### config.mk
export PLATFORM = ihp-sg13g2
export DESIGN_NAME = mem_port_ctrl
export DESIGN_NICKNAME = d
export VERILOG_FILES = /design/src/rtl/mem_port_ctrl.sv
export SDC_FILE = /design/constraint.sdc
export NUM_CORES = 1
export LEC_CHECK = 0
export ABC_AREA = 1
export BUFFER_PORTS_ARGS = -buffer_cell sg13g2_buf_2
export CAP_MARGIN = 20
export CORE_AREA = 22 22 274 277
export CTS_CLUSTER_DIAMETER = 30
export DETAILED_ROUTE_END_ITERATION = 8
export DIE_AREA = 0 0 296 299
export GPL_ROUTABILITY_DRIVEN = 0
export HOLD_SLACK_MARGIN = 0.05
export PLACE_DENSITY = 0.88
export SKIP_LAST_GASP = 1
export SYNTH_ARGS = -nofsm -noshare
export SYNTH_HDL_FRONTEND = slang
export SYNTH_SLANG_ARGS = --single-unit
### constraint.sdc
create_clock -name clk -period 11.25 [get_ports clk]
set_input_delay 0.5625 -clock clk [delete_from_list [all_inputs] [get_ports clk]]
set_output_delay 0.5625 -clock clk [all_outputs]
set_load 0.005 [all_outputs]
### src/rtl/mem_port_ctrl.sv
// mem_port_ctrl: initiator side of a single-port byte-enable line memory.
// Takes scalar load/store requests, drives the memory port (splitting
// line-crossing accesses into two memory cycles when MEM_PORT_SPLIT_EN is
// defined) and returns extended load data or a store acknowledgement.
// Without MEM_PORT_SPLIT_EN a line-crossing access is answered with rsp_err.
module mem_port_ctrl #(
    parameter int DW = 128,
    parameter int AW = 16,
    localparam int OB = $clog2(DW / 8)
) (
    input  logic               clk,
    input  logic               rst,
    input  logic               req_valid,
    output logic               req_ready,
    input  logic               req_we,
    input  logic [2:0]         req_funct3,
    input  logic [AW+OB-1:0]   req_addr,
    input  logic [31:0]        req_wdata,
    output logic               rsp_valid,
    input  logic               rsp_ready,
    output logic [31:0]        rsp_rdata,
    output logic               rsp_err,
    output logic               mem_en,
    output logic [DW/8-1:0]    mem_we,
    output logic [AW-1:0]      mem_addr,
    output logic [DW-1:0]      mem_din,
    input  logic [DW-1:0]      mem_dout
);

    localparam int NB = DW / 8;

    typedef enum logic [2:0] {
        S_IDLE,
        S_ACC0,
        S_ACC1,
        S_DATA,
        S_RSP
    } state_t;

    state_t            state_q;
    logic [OB-1:0]     off_q;
    logic [1:0]        size_q;
    logic              uns_q;
    logic              we_q;
    logic              split_q;
    logic [DW-1:0]     line0_q;
    logic [NB-1:0]     hi_we_q;
    logic [DW-1:0]     hi_din_q;
    logic              req_ready_q;
    logic              rsp_valid_q;
    logic [31:0]       rsp_rdata_q;
    logic              rsp_err_q;
    logic              mem_en_q;
    logic [NB-1:0]     mem_we_q;
    logic [AW-1:0]     mem_addr_q;
    logic [DW-1:0]     mem_din_q;

    logic [OB-1:0]     req_off;
    logic [AW-1:0]     req_line;
    logic [3:0]        req_mask;
    logic [31:0]       req_wmask;
    logic [2*NB-1:0]   req_be_wide;
    logic [2*DW-1:0]   req_din_wide;
    logic              req_split;

    logic [2*DW-1:0]   rd_wide;
    logic [31:0]       rd_raw;
    logic [31:0]       load_data_d;
    logic [31:0]       rsp_rdata_d;

    assign req_off  = req_addr[OB-1:0];
    assign req_line = req_addr[AW+OB-1:OB];

    // Place the incoming request on a two-line-wide lane map: the low half
    // belongs to line0, the high half to the following line.
    always_comb begin
        // NOTE: every variable gets a default before any branch so the block
        // stays purely combinational (no latch is inferred).
        req_mask = 4'b1111;
        case (req_funct3[1:0])
            2'd0:    req_mask = 4'b0001;
            2'd1:    req_mask = 4'b0011;
            default: req_mask = 4'b1111;
        endcase
        req_wmask    = {{8{req_mask[3]}}, {8{req_mask[2]}}, {8{req_mask[1]}}, {8{req_mask[0]}}} & req_wdata;
        req_be_wide  = {{(2*NB-4){1'b0}}, req_mask} << req_off;
        req_din_wide = {{(2*DW-32){1'b0}}, req_wmask} << {req_off, 3'b000};
        req_split    = |req_be_wide[2*NB-1:NB];
    end

    // Extract and extend the load result from the captured line(s).
    always_comb begin
        rd_wide     = split_q ? {mem_dout, line0_q} : {{DW{1'b0}}, mem_dout};
        rd_raw      = 32'(rd_wide >> {off_q, 3'b000});
        load_data_d = rd_raw;
        case (size_q)
            2'd0:    load_data_d = {{24{~uns_q & rd_raw[7]}}, rd_raw[7:0]};
            2'd1:    load_data_d = {{16{~uns_q & rd_raw[15]}}, rd_raw[15:0]};
            default: load_data_d = rd_raw;
        endcase
        rsp_rdata_d = we_q ? 32'd0 : load_data_d;
    end

    // Request/access/response sequencer with all outputs registered.
    always_ff @(posedge clk or posedge rst) begin
        if (rst) begin
            // NOTE: sequential state uses non-blocking assignments only, so
            // every register samples the pre-edge values of its inputs.
            state_q     <= S_IDLE;
            off_q       <= '0;
            size_q      <= '0;
            uns_q       <= 1'b0;
            we_q        <= 1'b0;
            split_q     <= 1'b0;
            line0_q     <= '0;
            hi_we_q     <= '0;
            hi_din_q    <= '0;
            req_ready_q <= 1'b1;
            rsp_valid_q <= 1'b0;
            rsp_rdata_q <= '0;
            rsp_err_q   <= 1'b0;
            mem_en_q    <= 1'b0;
            mem_we_q    <= '0;
            mem_addr_q  <= '0;
            mem_din_q   <= '0;
        end else begin
            case (state_q)
                S_IDLE: begin
                    if (req_valid && req_ready_q) begin
                        req_ready_q <= 1'b0;
                        off_q       <= req_off;
                        size_q      <= req_funct3[1:0];
                        uns_q       <= req_funct3[2];
                        we_q        <= req_we;
                        split_q     <= req_split;
                        hi_we_q     <= req_we ? req_be_wide[2*NB-1:NB] : '0;
                        hi_din_q    <= req_we ? req_din_wide[2*DW-1:DW] : '0;
                        if (req_funct3[1:0] == 2'd3) begin
                            rsp_valid_q <= 1'b1;
                            rsp_err_q   <= 1'b1;
                            rsp_rdata_q <= '0;
                            state_q     <= S_RSP;
                        end
`ifndef MEM_PORT_SPLIT_EN
                        else if (req_split) begin
                            rsp_valid_q <= 1'b1;
                            rsp_err_q   <= 1'b1;
                            rsp_rdata_q <= '0;
                            state_q     <= S_RSP;
                        end
`endif
                        else begin
                            mem_en_q   <= 1'b1;
                            mem_addr_q <= req_line;
                            mem_we_q   <= req_we ? req_be_wide[NB-1:0] : '0;
                            mem_din_q  <= req_we ? req_din_wide[DW-1:0] : '0;
                            state_q    <= S_ACC0;
                        end
                    end
                end
                S_ACC0: begin
                    if (split_q) begin
                        // Line address wraps naturally at 2^AW.
                        mem_addr_q <= mem_addr_q + 1'b1;
                        mem_we_q   <= hi_we_q;
                        mem_din_q  <= hi_din_q;
                        state_q    <= S_ACC1;
                    end else begin
                        mem_en_q   <= 1'b0;
                        mem_addr_q <= '0;
                        mem_we_q   <= '0;
                        mem_din_q  <= '0;
                        state_q    <= S_DATA;
                    end
                end
                S_ACC1: begin
                    line0_q    <= mem_dout;
                    mem_en_q   <= 1'b0;
                    mem_addr_q <= '0;
                    mem_we_q   <= '0;
                    mem_din_q  <= '0;
                    state_q    <= S_DATA;
                end
                S_DATA: begin
                    rsp_valid_q <= 1'b1;
                    rsp_err_q   <= 1'b0;
                    rsp_rdata_q <= rsp_rdata_d;
                    state_q     <= S_RSP;
                end
                S_RSP: begin
                    if (rsp_ready) begin
                        rsp_valid_q <= 1'b0;
                        rsp_err_q   <= 1'b0;
                        rsp_rdata_q <= '0;
                        req_ready_q <= 1'b1;
                        state_q     <= S_IDLE;
                    end
                end
                default: begin
                    mem_en_q    <= 1'b0;
                    mem_addr_q  <= '0;
                    mem_we_q    <= '0;
                    mem_din_q   <= '0;
                    rsp_valid_q <= 1'b0;
                    req_ready_q <= 1'b1;
                    state_q     <= S_IDLE;
                end
            endcase
        end
    end

    assign req_ready = req_ready_q;
    assign rsp_valid = rsp_valid_q;
    assign rsp_rdata = rsp_rdata_q;
    assign rsp_err   = rsp_err_q;
    assign mem_en    = mem_en_q;
    assign mem_we    = mem_we_q;
    assign mem_addr  = mem_addr_q;
    assign mem_din   = mem_din_q;

endmodule

== Yosys cells after proc, flatten, opt, wreduce, memory -nomap -nowiden ==
Index checks and enable logic that the tools add are counted.
Storage, ports and cells
  register bits after elaboration: 480
  input port bits: 188
  output and inout port bits: 196
  logic and storage cells: 105
Operators by class
  add/subtract/negate cells: 1
  eq/ne operators: 13
  shift-type cells: 3
  muxes and demuxes: 48
  bitwise operators: 7
  reductions and logical operators: 16
Operator list (number)
  $mux 128: 6
  $pmux 128 s3: 1
  $mux 256: 1
  $shl 32x7->256: 1
  $shr 256x7->32: 1
  $mux 16: 10
  $mux 32: 5
  $pmux 16 s3: 2
  $pmux 32 s3: 1
  $pmux 32 s2: 1
  $and 32x32->32: 1
  $shl 4x4->32: 1
  $add 16x1->16 const B: 1
  $reduce_or 16->1: 1
  $pmux 3 s5: 1
  $mux 3: 4
  $reduce_and 4->1: 3
  $mux 1: 11
  $ne 2x2->1 const B: 5
  $pmux 1 s3: 3
  $pmux 4 s2: 1
  $eq 3x2->1 const B: 2
  $reduce_and 5->1: 1
  $eq 2x1->1 const B: 2
  15 further kinds: 22

== Depth between registers and ports, before layout ==
Gate-level depths: netlist of run 1.
  depth in word-level cells: 9
  gate-level depth with buffers: 20
  gate-level depth less buffers: 15

== Least setup slack after synthesis of run 1 ==
No wires, ideal clock.
  path type: in2reg
  start point: input port req_addr[0]
  end point: register mem_din_q[64] (netlist: mem_din[64])
  library setup time: 0.127 ns
  arrival: 1.712 ns
  data required time: 11.123 ns
  setup slack: 9.412 ns
  stages on the path: 19
  buffers on the path: 6
  cells stage by stage: buf_8 > nand2_2 > buf_8 > inv_1 > o21ai_1 > nor2_2 > nand2_2 > o21ai_1 > nand2_2 > nand2_2 > buf_8 > inv_4 > buf_8 > nand2_2 > buf_8 > nor2_2 > buf_8 > a22oi_1 > o21ai_1
On the way
  word-level cells in the longest chain between the ends: 6
  elaborated cells on any way between the ends: 10
  classes of those cells: eq/ne (1); shift (2); mux (5); reduce/logical (2)
Ends and longest elaborated chain
  start: declaration: RTL line 17  | input logic [AW+OB-1:0] req_addr,
  $shl 32x7->256: RTL line 87  | req_din_wide = {{(2*DW-32){1'b0}}, req_wmask} << {req_off, 3'b000};
  $mux 128: RTL line 156  | mem_din_q <= req_we ? req_din_wide[DW-1:0] : '0;
  $mux 128: RTL line 145  | else if (req_split) begin
  $mux 128: RTL line 138  | if (req_funct3[1:0] == 2'd3) begin
  $mux 128: RTL line 129  | if (req_valid && req_ready_q) begin
  $pmux 128 s3: RTL line 127  | case (state_q)
  end signal: assignment: RTL line 156
  end signal: assignment: RTL line 166  | mem_din_q <= hi_din_q;
  end: declaration: RTL line 56  | logic [DW-1:0] mem_din_q;
Parallel ways exist; a longest one is shown, timed or not. The select of a mux whose other input is x is not followed.
A chain may end at the register's enable or synchronous reset.

== Worst setup path after layout of run 1 ==
  start point: input port req_funct3[1]
  end point: register mem_din_q[14] (netlist: mem_din[14])
On the way
  word-level cells in the longest chain between the ends: 9
  elaborated cells on any way between the ends: 16
  classes of those cells: eq/ne (4); shift (2); mux (6); bitwise (1); reduce/logical (3)
Ends and longest elaborated chain
  start: declaration: RTL line 16  | input logic [2:0] req_funct3,
  $eq 2x1->1 / $logic_not 2->1 (equally long branches): RTL line 80  | case (req_funct3[1:0])
  $pmux 4 s2: RTL line 80
  $and 32x32->32: RTL line 85  | req_wmask = {{8{req_mask[3]}}, {8{req_mask[2]}}, {8{req_mask[1]}}, {8{req_mask[0]}}} & req_wdata;
  $shl 32x7->256: RTL line 87
  $mux 128: RTL line 156
  $mux 128: RTL line 145
  $mux 128: RTL line 138
  $mux 128: RTL line 129
  $pmux 128 s3: RTL line 127
Parallel ways exist; a longest one is shown, timed or not. The select of a mux whose other input is x is not followed.

==> results of run 1 <==
==> worst paths after layout <==
| check | startpoint | to | slack (ps) | cells past startpoint |
|---|---|---|---|---|
| worst max register to register | split_q | rsp_rdata[19] | 8700 | 17 |
| worst min register to register | line0_q[41] | line0_q[41] | 290 | 2 |
| max in group asynchronous | rst | mem_addr[8] | 9160 | 8 |
| min in group asynchronous | rst | line0_q[95] | 540 | 2 |
| worst min-delay path | line0_q[41] | line0_q[41] | 290 | 2 |
| worst max-delay path | req_funct3[1] | mem_din[14] | 8650 | 17 |
==> per-layer routing <==
layer,global-route usage (%),vias up,routed length (µm)
Metal4,3.81,69,17000
Metal5,0,-,319
Metal2,43.7,11722,54900
Metal1,-,10998,-
Metal3,23.4,2202,46800
==> worst max-delay path, delay by kind of cell <==
kind                   cells  cell delay (ps)
AND/OR/NAND/NOR            6              620
AO/OA/AOI/OAI              4              440
buffers and inverters      7             1250
==> cell usage after synthesis <==
library cell    n
inv_2           4
a21oi_2         2
buf_2          75
buf_8          17
dfrbpq_1      363
nand2_1       743
nor2_2          7
nor2_1         82
xnor2_1         1
o21ai_1       537
nor2b_2         1
buf_1         122
nand4_1         3
inv_1         226
nand3_1       187
nand2b_1       88
inv_4           4
a21oi_1       154
a22oi_1       104
buf_4          23
mux2_1         53
and2_1          7
a21o_1          6
nor3_2          4
nor3_1         16
nand2_2        10
nand3b_1        1
a221oi_1        1
nor2b_1         3
==> kinds of logic after synthesis <==
family	Yosys count
muxes	53
and+or+nand+nor	1152
buffers and inverters	471
xor gates and xnor gates	1
AOI/OAI and AO/OA	804
DFF	363
==> power by group through the flow <==
stage | registers (µW) | clock network, µW | logic (µW)
6_report | 2420 | 2230 | 2170
3_3_place_gp | 2400 | 0 | 1940
2_1_floorplan | 2410 | 0 | 1470
5_1_grt | 2440 | 2280 | 2350
4_1_cts | 2410 | 2220 | 2090
3_5_place_dp | 2410 | 0 | 2030
==> stage by stage <==
stage / hold slack, ps / util, % / total power, µW / instances
3_5_place_dp: 281 / 67.0 / 4440 / 3350
5_1_grt: 297 / 76.5 / 7060 / 3526
3_3_place_gp: 277 / 67.0 / 4340 / 3350
2_1_floorplan: 267 / - / 3880 / 2844
6_report: 289 / 76.5 / 6810 / 3526
4_1_cts: 288 / 76.5 / 6720 / 3526
==> flip-flops by register name (all words and copies together) (netlist names), 3 cells and up <==
signal,count
rsp_rdata,32
mem_addr,16
hi_din_q,24
mem_we,16
off_q,4
hi_we_q,3
mem_din,128
state_q,3
line0_q,128
==> area by class of cell <==
class	instances	share of cell area, %
inverters	234	2.68
flip-flops and latches	363	36.5
clock buffers	132	11.7
multi-input cells	2010	36.0
clock inverters	44	0.659
repair buffers	743	12.5
==> impl_metrics.tcl, run 1 <==
set metrics [dict create \
    status "complete, but fails checks" \
    violations "fanout limit" \
    port_buffers 383 \
    seq_area_frac_synth_pct 45.7 \
    synth_compound_area_share_pct 19.3 \
    clock_skew_ps 11.5 \
    cts_resized 0 \
    timing.final.crit_share_pct 23.1 \
    cp_slowest_cell "buf_1" \
    drv_fanout 1 \
    cts_root_buf "buf_8" \
    cp_common_cell "buf_1" \
    cts.sinks 363 \
    p_leak_uw 1.39 \
    yosysTopAreaCell "dfrbpq_1" \
    overflow 0 \
    cts_buffers 104 \
    final_common_cell "nand2_1" \
    crit_chain "buf_2, nor2_2, a21oi_2, o21ai_1, nor2_2, nand2_2, o21ai_1, nand2_2, nand2_2, inv_4, nand2_1, buf_1, buf_1, buf_1, buf_1, buf_1, o21ai_1" \
    dp_hpwl_um 87700 \
    grt_pass1_vias 23074 \
    drt-total-wl_um 119000 \
    antenna_found_initial 0 \
    tapCellCount 0 \
    irDropWorstVdd_v 0.00356 \
    ant_nets 0 \
    max_freq_mhz 384 \
    endpoint_kind "register" \
    cts_hold_buf 0 \
    diodes 0 \
    cts_tree "built" \
    setup_violations 0 \
    die_width_um 296 \
    fill_cells 2437 \
    nets 3644 \
    postCtsSetupBuffers 0 \
    vias_per_cell 7.09 \
    h-tree-depth 4 \
    p_per_area_nw_per_um2 140 \
    core_um2 63700 \
    sequentialPowerShare_pct 35.5 \
    netlist_area_um2 38900 \
    rsz0062_at_grt "no" \
    max-slew-margin-rel_pct 86.5 \
    p_comb_share_pct 31.8 \
    syn-num-nets 3032 \
    synth-seq-cells 363 \
    syn_avg_cell_area_um2 13.7 \
    grt_max_degree 17 \
    min_period_ps 2600 \
    ys_types 29 \
    finalSetupTns_ps 0 \
    synth-warning-count 1 \
    multi_input_area_um2 17500 \
    setup_slack_ps 8650 \
    synthXorXnorAreaFrac_pct 0.0373 \
    io_pins 384 \
    clkPwrFrac_pct 32.7 \
    synth_comb_area_leader "simple AND/OR/NAND/NOR gates" \
    place_area_um2 42700 \
    final_layout_size_suffix_gt1_share_pct 16.2 \
    num_rows 67 \
    worstSetupPathType "input port to register" \
    internal_power_uw 4600 \
    via_count 24991 \
    clk-insertion-delay-late_ps 420 \
    dp_slack_ps 8530 \
    synth_top_area_share_pct 45.7 \
    clk_pin_slew_ps 20 \
    dieArea_um2 88500 \
    p_switching_uw 2210 \
    netlist_instances 2844 \
    critical_path_required_ps 11530 \
    die_h_um 299 \
    drtIter0Drc 3024 \
    swShare_pct 32.4 \
    dr.pass1.iters 5 \
    hold_path.class "register to register" \
    regArea_um2 17800 \
    track_usage_pct 17.0 \
    grt_first_pass_wirelength_um 176000 \
    tightest_slew_ps 339 \
    worstPathArrival_ps 2880 \
    slowest_delay_ps 240 \
    synthTopCellsByArea "dfrbpq_1, nand2_1, o21ai_1, nand3_1, a21oi_1" \
    start_util_pct 61.1 \
    startpoint_type "input port" \
    drc 0 \
    final_area_um2 48700 \
    hold_viol 0 \
    slew_violations 0 \
    syn_to_final_growth_pct 25.2 \
    yosys.area_share.simple_pct 23.2 \
    drv_cap 0 \
    synth_mux_area_share_pct 2.47 \
    wl_per_cell_um 33.8 \
    final_cell_mix "nand2_1, o21ai_1, buf_2, dfrbpq_1, buf_1" \
    crit_fanout 8 \
    clk_path_buf_depth 3 \
]
No activity file was read; power rests on OpenSTA's default activity.
==> run 2: changes to the inputs <==
- ABC_AREA: 1 -> 0
- CORE_AREA: 22 22 274 277 -> 22 22 295 298
- DIE_AREA: 0 0 296 299 -> 0 0 317 320
- PLACE_DENSITY: 0.88 -> 0.79
- clock period: 11.25 -> 2.1 ns (I/O delays scaled with it)
==> impl_metrics.tcl, run 2 <==
set metrics [dict create \
    worstPathArrival_ps 2280 \
    seq_area_frac_synth_pct 46.5 \
    p_leak_uw 1.99 \
    slowest_delay_ps 300 \
    cts_tree "built" \
    clk_pin_slew_ps 20 \
    drt-total-wl_um 121000 \
    track_usage_pct 15.0 \
    grt_pass1_vias 20449 \
    syn_avg_cell_area_um2 18.9 \
    grt_first_pass_wirelength_um 173000 \
    io_pins 384 \
    dp_cells 2481 \
    cts_root_buf "buf_8" \
    clock_skew_ps 21.4 \
    antenna_found_initial 0 \
    tightest_slew_ps 535 \
    synth-warning-count 1 \
    hold_path.class "input port to register" \
    netlist_area_um2 38200 \
    violations "fanout limit" \
    tapCellCount 0 \
    drv_cap 0 \
    ant_nets 0 \
    synth-seq-cells 363 \
    syn_to_final_growth_pct 34.0 \
    status "complete, but fails checks" \
    crit_chain "buf_4, buf_1, buf_1, mux2_1, mux2_1, mux4_1, a22oi_1, nand3_1" \
    h-tree-depth 4 \
    synthTopCellsByArea "dfrbpq_1, mux2_1, mux4_1, o21ai_1, nand2_1" \
    cts_buffers 114 \
    start_util_pct 51.5 \
    max_freq_mhz 498 \
    irDropWorstVdd_v 0.0206 \
    synth_top_area_share_pct 46.5 \
    cp_slowest_cell "buf_1" \
    clk_path_buf_depth 3 \
    num_rows 72 \
    gr-usage-metal3_pct 21.3 \
    dieArea_um2 101000 \
    overflow 0 \
    max-slew-margin-rel_pct 78.7 \
    crit_fanout 8 \
    via_count 21270 \
    core_um2 74200 \
    clk-insertion-delay-late_ps 430 \
    finalSetupTns_ps 0 \
    wl_per_cell_um 42.6 \
    port_buffers 383 \
    final_layout_size_suffix_gt1_share_pct 21.2 \
    ys_types 34 \
    syn-num-nets 2209 \
    final_cell_mix "buf_2, dfrbpq_1, mux2_1, buf_1, o21ai_1" \
    hold_viol 0 \
    worstSetupPathType "register to register" \
    die_width_um 317 \
    critPathTopFamily "buffers and inverters" \
    startpoint_type "register" \
    grt-busiest-layer "Metal2" \
    fill_cells 2952 \
    drv_fanout 1 \
    grt_max_degree 17 \
    setup_violations 0 \
    rsz0062_at_grt "no" \
    final_cells 2848 \
    nets 2956 \
    yosysMostFrequentCell "dfrbpq_1" \
    slew_violations 0 \
    endpoint_kind "register" \
    final_common_cell "buf_2" \
    netlist_instances 2021 \
    cts.sinks 363 \
    timing.final.crit_share_pct 95.6 \
    vias_per_cell 7.47 \
    grtUsagemetal4_pct 2.57 \
    r2r_setup_slack_ps 90 \
    synth_common_cells "dfrbpq_1, mux2_1, o21ai_1" \
    synthFlopType "dfrbpq_1" \
    drtIter0Drc 1956 \
    min_period_ps 2010 \
    dp_hpwl_um 84000 \
    crit_buf_inv 3 \
    die_h_um 320 \
    p_per_area_nw_per_um2 730 \
    critical_path_required_ps 2370 \
    dr.pass1.iters 5 \
    grt_util_metal2_pct 38.3 \
    drc 0 \
    yosysTopAreaCell "dfrbpq_1" \
]
[run 2: metrics by stage]
| stage | util [%] | cell area [µm²] | hold slack (ps) | worst slack (ps) | power (µW) |
|---|---|---|---|---|---|
| 2_1_floorplan | - | 38200 | 229 | 215 | 20600 |
| 3_3_place_gp | 56.1 | 41600 | 269 | 162 | 22500 |
| 3_5_place_dp | 56.1 | 41600 | 272 | 92.4 | 22800 |
| 4_1_cts | 69.0 | 51200 | 51.0 | 184 | 36500 |
| 5_1_grt | 69.0 | 51200 | 63.7 | 17.3 | 38300 |
| 6_report | 69.0 | 51200 | 107 | 91.6 | 37400 |
[run 2: layout make-up]
type	instances	area (µm²)	share of cell area (%)
flip-flops and latches	363	17800	34.7
inverters	89	492	0.960
repair buffers	852	8570	16.7
clock buffers	152	6480	12.7
multi-input cells	1348	17600	34.3
diodes	1	5.44	0.0106
clock inverters	43	312	0.609
[run 2: routing by layer]
metal / routed length (µm) / vias up
Metal2: 57200 / 10221
Metal3: 48500 / 1762
Metal1: - / 9191
Metal5: 865 / -
Metal4: 14800 / 96
[run 2: cells by family (layout without fill, tap and decap cells)]
| group | count (synthesis) | after routing | synth area share [%] |
|---|---|---|---|
| AOI/OAI and AO/OA | 445 | 445 | 11.5 |
| xor gates and xnor gates | 1 | 1 | 0.0380 |
| buffers and inverters | 310 | 1136 | 7.49 |
| DFF | 363 | 363 | 46.5 |
| muxes | 416 | 416 | 23.8 |
| other | 0 | 1 | 0 |
| and+or+nand+nor | 486 | 486 | 10.6 |
[run 2: worst paths after layout]
| path | startpoint | cells past startpoint | end |
|---|---|---|---|
| max | split_q | 8 | rsp_rdata[10] |
| min | req_wdata[19] | 4 | hi_din_q[11] |
| max reg2reg | split_q | 8 | rsp_rdata[10] |
| min reg2reg | rsp_rdata[2] | 2 | rsp_rdata[2] |
| max in group asynchronous | rst | 6 | line0_q[42] |
| min in group asynchronous | rst | 4 | mem_din[101] |
[run 2: tightest hold or removal path, delay by kind of cell]
family | cells | cell delay [ps]
AOI/OAI and AO/OA | 1 | 90
buffers and inverters | 1 | 70
muxes | 1 | 120
and+or+nand+nor | 1 | 110
[run 2: repair_timing]
action	CTS	global route
hold endpoints to repair	231	0
endpoints found under the setup margin	0	1
setup buffers	0	0
gates resized for setup	0	1
hold buffers	171	0
[run 2: report_power, final]
group          switching [µW]  internal, µW
Combinational            5500          5380
Sequential               1060         12000
Clock                    3530          9910
==> run 3: changes to the inputs <==
- BUFFER_PORTS_ARGS: -buffer_cell sg13g2_buf_2 -> not set
- CORE_AREA: 22 22 295 298 -> 22 22 282 285
- DIE_AREA: 0 0 317 320 -> 0 0 304 307
- DONT_BUFFER_PORTS: not set -> 1
- GPL_TIMING_DRIVEN: not set -> 0
- SETUP_SLACK_MARGIN: not set -> 0.1
==> impl_metrics.tcl, run 3 (synthesized netlist as in run 2, its figures left out) <==
set metrics [dict create \
    crit_fanout 8 \
    final_common_cell "dfrbpq_1" \
    cp_slowest_cell "mux4_1" \
    via_count 21318 \
    dieArea_um2 93300 \
    worstSetupPathType "register to register" \
    crit_chain "buf_8, buf_8, buf_8, buf_8, buf_2, buf_2, mux4_1, mux2_1, nand2_1, o21ai_1, a22oi_1, nand3_1" \
    nets 2730 \
    sequentialPowerShare_pct 34.6 \
    slew_violations 0 \
    h-tree-depth 4 \
    grt-busiest-layer "Metal2" \
    final_layout_size_suffix_gt1_share_pct 14.5 \
    io_pins 384 \
    critical_path_required_ps 2380 \
    startpoint_type "register" \
    grt_first_pass_wirelength_um 180000 \
    wl_per_cell_um 49.9 \
    final_cells 2623 \
    reg2reg_to "rsp_rdata[22]" \
    grtUsagemetal4_pct 3.37 \
    tightest_slew_ps 463 \
    max_freq_mhz 489 \
    drtIter0Drc 2624 \
    r2r_setup_slack_ps 50 \
    reg2regPathDepth 12 \
    dp_cells 2239 \
    die_h_um 307 \
    drv_fanout 1 \
    min_period_ps 2050 \
    regArea_um2 17800 \
    worstPathArrival_ps 2320 \
    track_usage_pct 17.6 \
    fill_cells 2470 \
    hp-start "req_wdata[14]" \
    clk_path_buf_depth 3 \
    tapCellCount 0 \
    final_area_um2 49500 \
    cts.sinks 363 \
    dr.pass1.iters 5 \
    p_comb_share_pct 33.3 \
    clkPwrFrac_pct 32.2 \
    ant_nets 0 \
    hold_viol 0 \
    antenna_found_initial 4 \
    hold_path.class "input port to register" \
    core_um2 67700 \
    vias_per_cell 8.13 \
    drc 0 \
    syn_to_final_growth_pct 29.6 \
    irDropWorstVdd_v 0.0108 \
    port_buffers 0 \
    p_total_uw 37400 \
    status "complete, but fails checks" \
    cp_common_cell "buf_8" \
    max-slew-margin-rel_pct 81.5 \
    endpoint_kind "register" \
    grt_pass1_vias 19927 \
    start_util_pct 56.4 \
    slowest_delay_ps 330 \
    grt_max_degree 17 \
    worstReg2RegStart "split_q" \
    cts_tree "built" \
    final_cell_mix "dfrbpq_1, mux2_1, o21ai_1, buf_1, nand2_1" \
    finalSetupTns_ps 0 \
    clk_pin_slew_ps 20 \
    p_switching_uw 10500 \
    holdPathStages 5 \
    swShare_pct 28.0 \
    rsz0062_at_grt "yes" \
    timing.final.crit_share_pct 97.5 \
    clock_skew_ps 18.4 \
    crit_end "rsp_rdata[22]" \
    clk-insertion-delay-late_ps 430 \
    num_rows 69 \
    cts_root_buf "buf_8" \
    cts_buffers 109 \
    gr-usage-metal3_pct 25.3 \
    die_width_um 304 \
    crit_start "split_q" \
    multi_input_area_um2 17600 \
    overflow 0 \
    setup_violations 0 \
    internal_power_uw 26900 \
    dp_hpwl_um 91100 \
    p_per_area_nw_per_um2 755 \
    drv_cap 0 \
    place_area_um2 39800 \
    grt_util_metal2_pct 43.6 \
    drt-total-wl_um 131000 \
    p_leak_uw 1.68 \
    violations "fanout limit" \
]
## run 3: per-layer routing
metal	wire, µm	vias to the layer above
Metal5	2480	-
Metal4	17700	227
Metal3	52300	2149
Metal2	58500	10189
Metal1	-	8753
## run 3: area by class of cell
class                           count  area share (%)
Clock inverter                     45           0.627
Timing Repair Buffer              410            10.4
Inverter                           89           0.993
Sequential cell                   363            35.9
Clock buffer                      133            11.5
Multi-Input combinational cell   1348            35.5
Buffer                            221            4.95
Antenna cell                       14           0.154
## run 3: worst max-delay path, delay by kind of cell (launching register included)
| family | cells | cell delay (ps) |
|---|---|---|
| AND/OR/NAND/NOR | 2 | 200 |
| buffers and inverters | 6 | 720 |
| multiplexers | 2 | 510 |
| flip-flops | 1 | 200 |
| AO/OA/AOI/OAI | 2 | 250 |
## run 3: how the worst min path moves through the flow
stage                   endpoint  slack [ps]
CTS                  mem_din[14]          50
finish               mem_din[14]         110
global route         mem_din[14]          70
global placement    hi_din_q[20]         240
floorplan           hi_din_q[16]         230
detailed placement   line0_q[34]         240
## run 3: what timing repair did
action | in CTS | in global routing
hold buffers | 184 | 0
endpoints found under the hold margin | 242 | 0
setup endpoints to repair | 161 | 92
setup buffers | 1 | 7
pin swaps | 5 | 12
gates resized for setup | 78 | 48
## run 3: power groups by stage
stage | clock network, µW | logic, µW | registers (µW)
after global routing | 12200 | 12800 | 13000
after global placement | 0 | 10100 | 12800
after detailed placement | 0 | 11000 | 12900
after floorplan | 0 | 8070 | 12600
after CTS | 11800 | 11600 | 12800
final | 12000 | 12400 | 12900
## run 3: per-stage QoR
step	util (%)	setup slack, ps	hold WS (ps)
4_1_cts	72.4	69.7	52.3
5_1_grt	73.0	23.9	74.2
2_1_floorplan	-	215	229
3_5_place_dp	58.8	-818	236
6_report	73.1	53.3	106
3_3_place_gp	56.4	-512	235
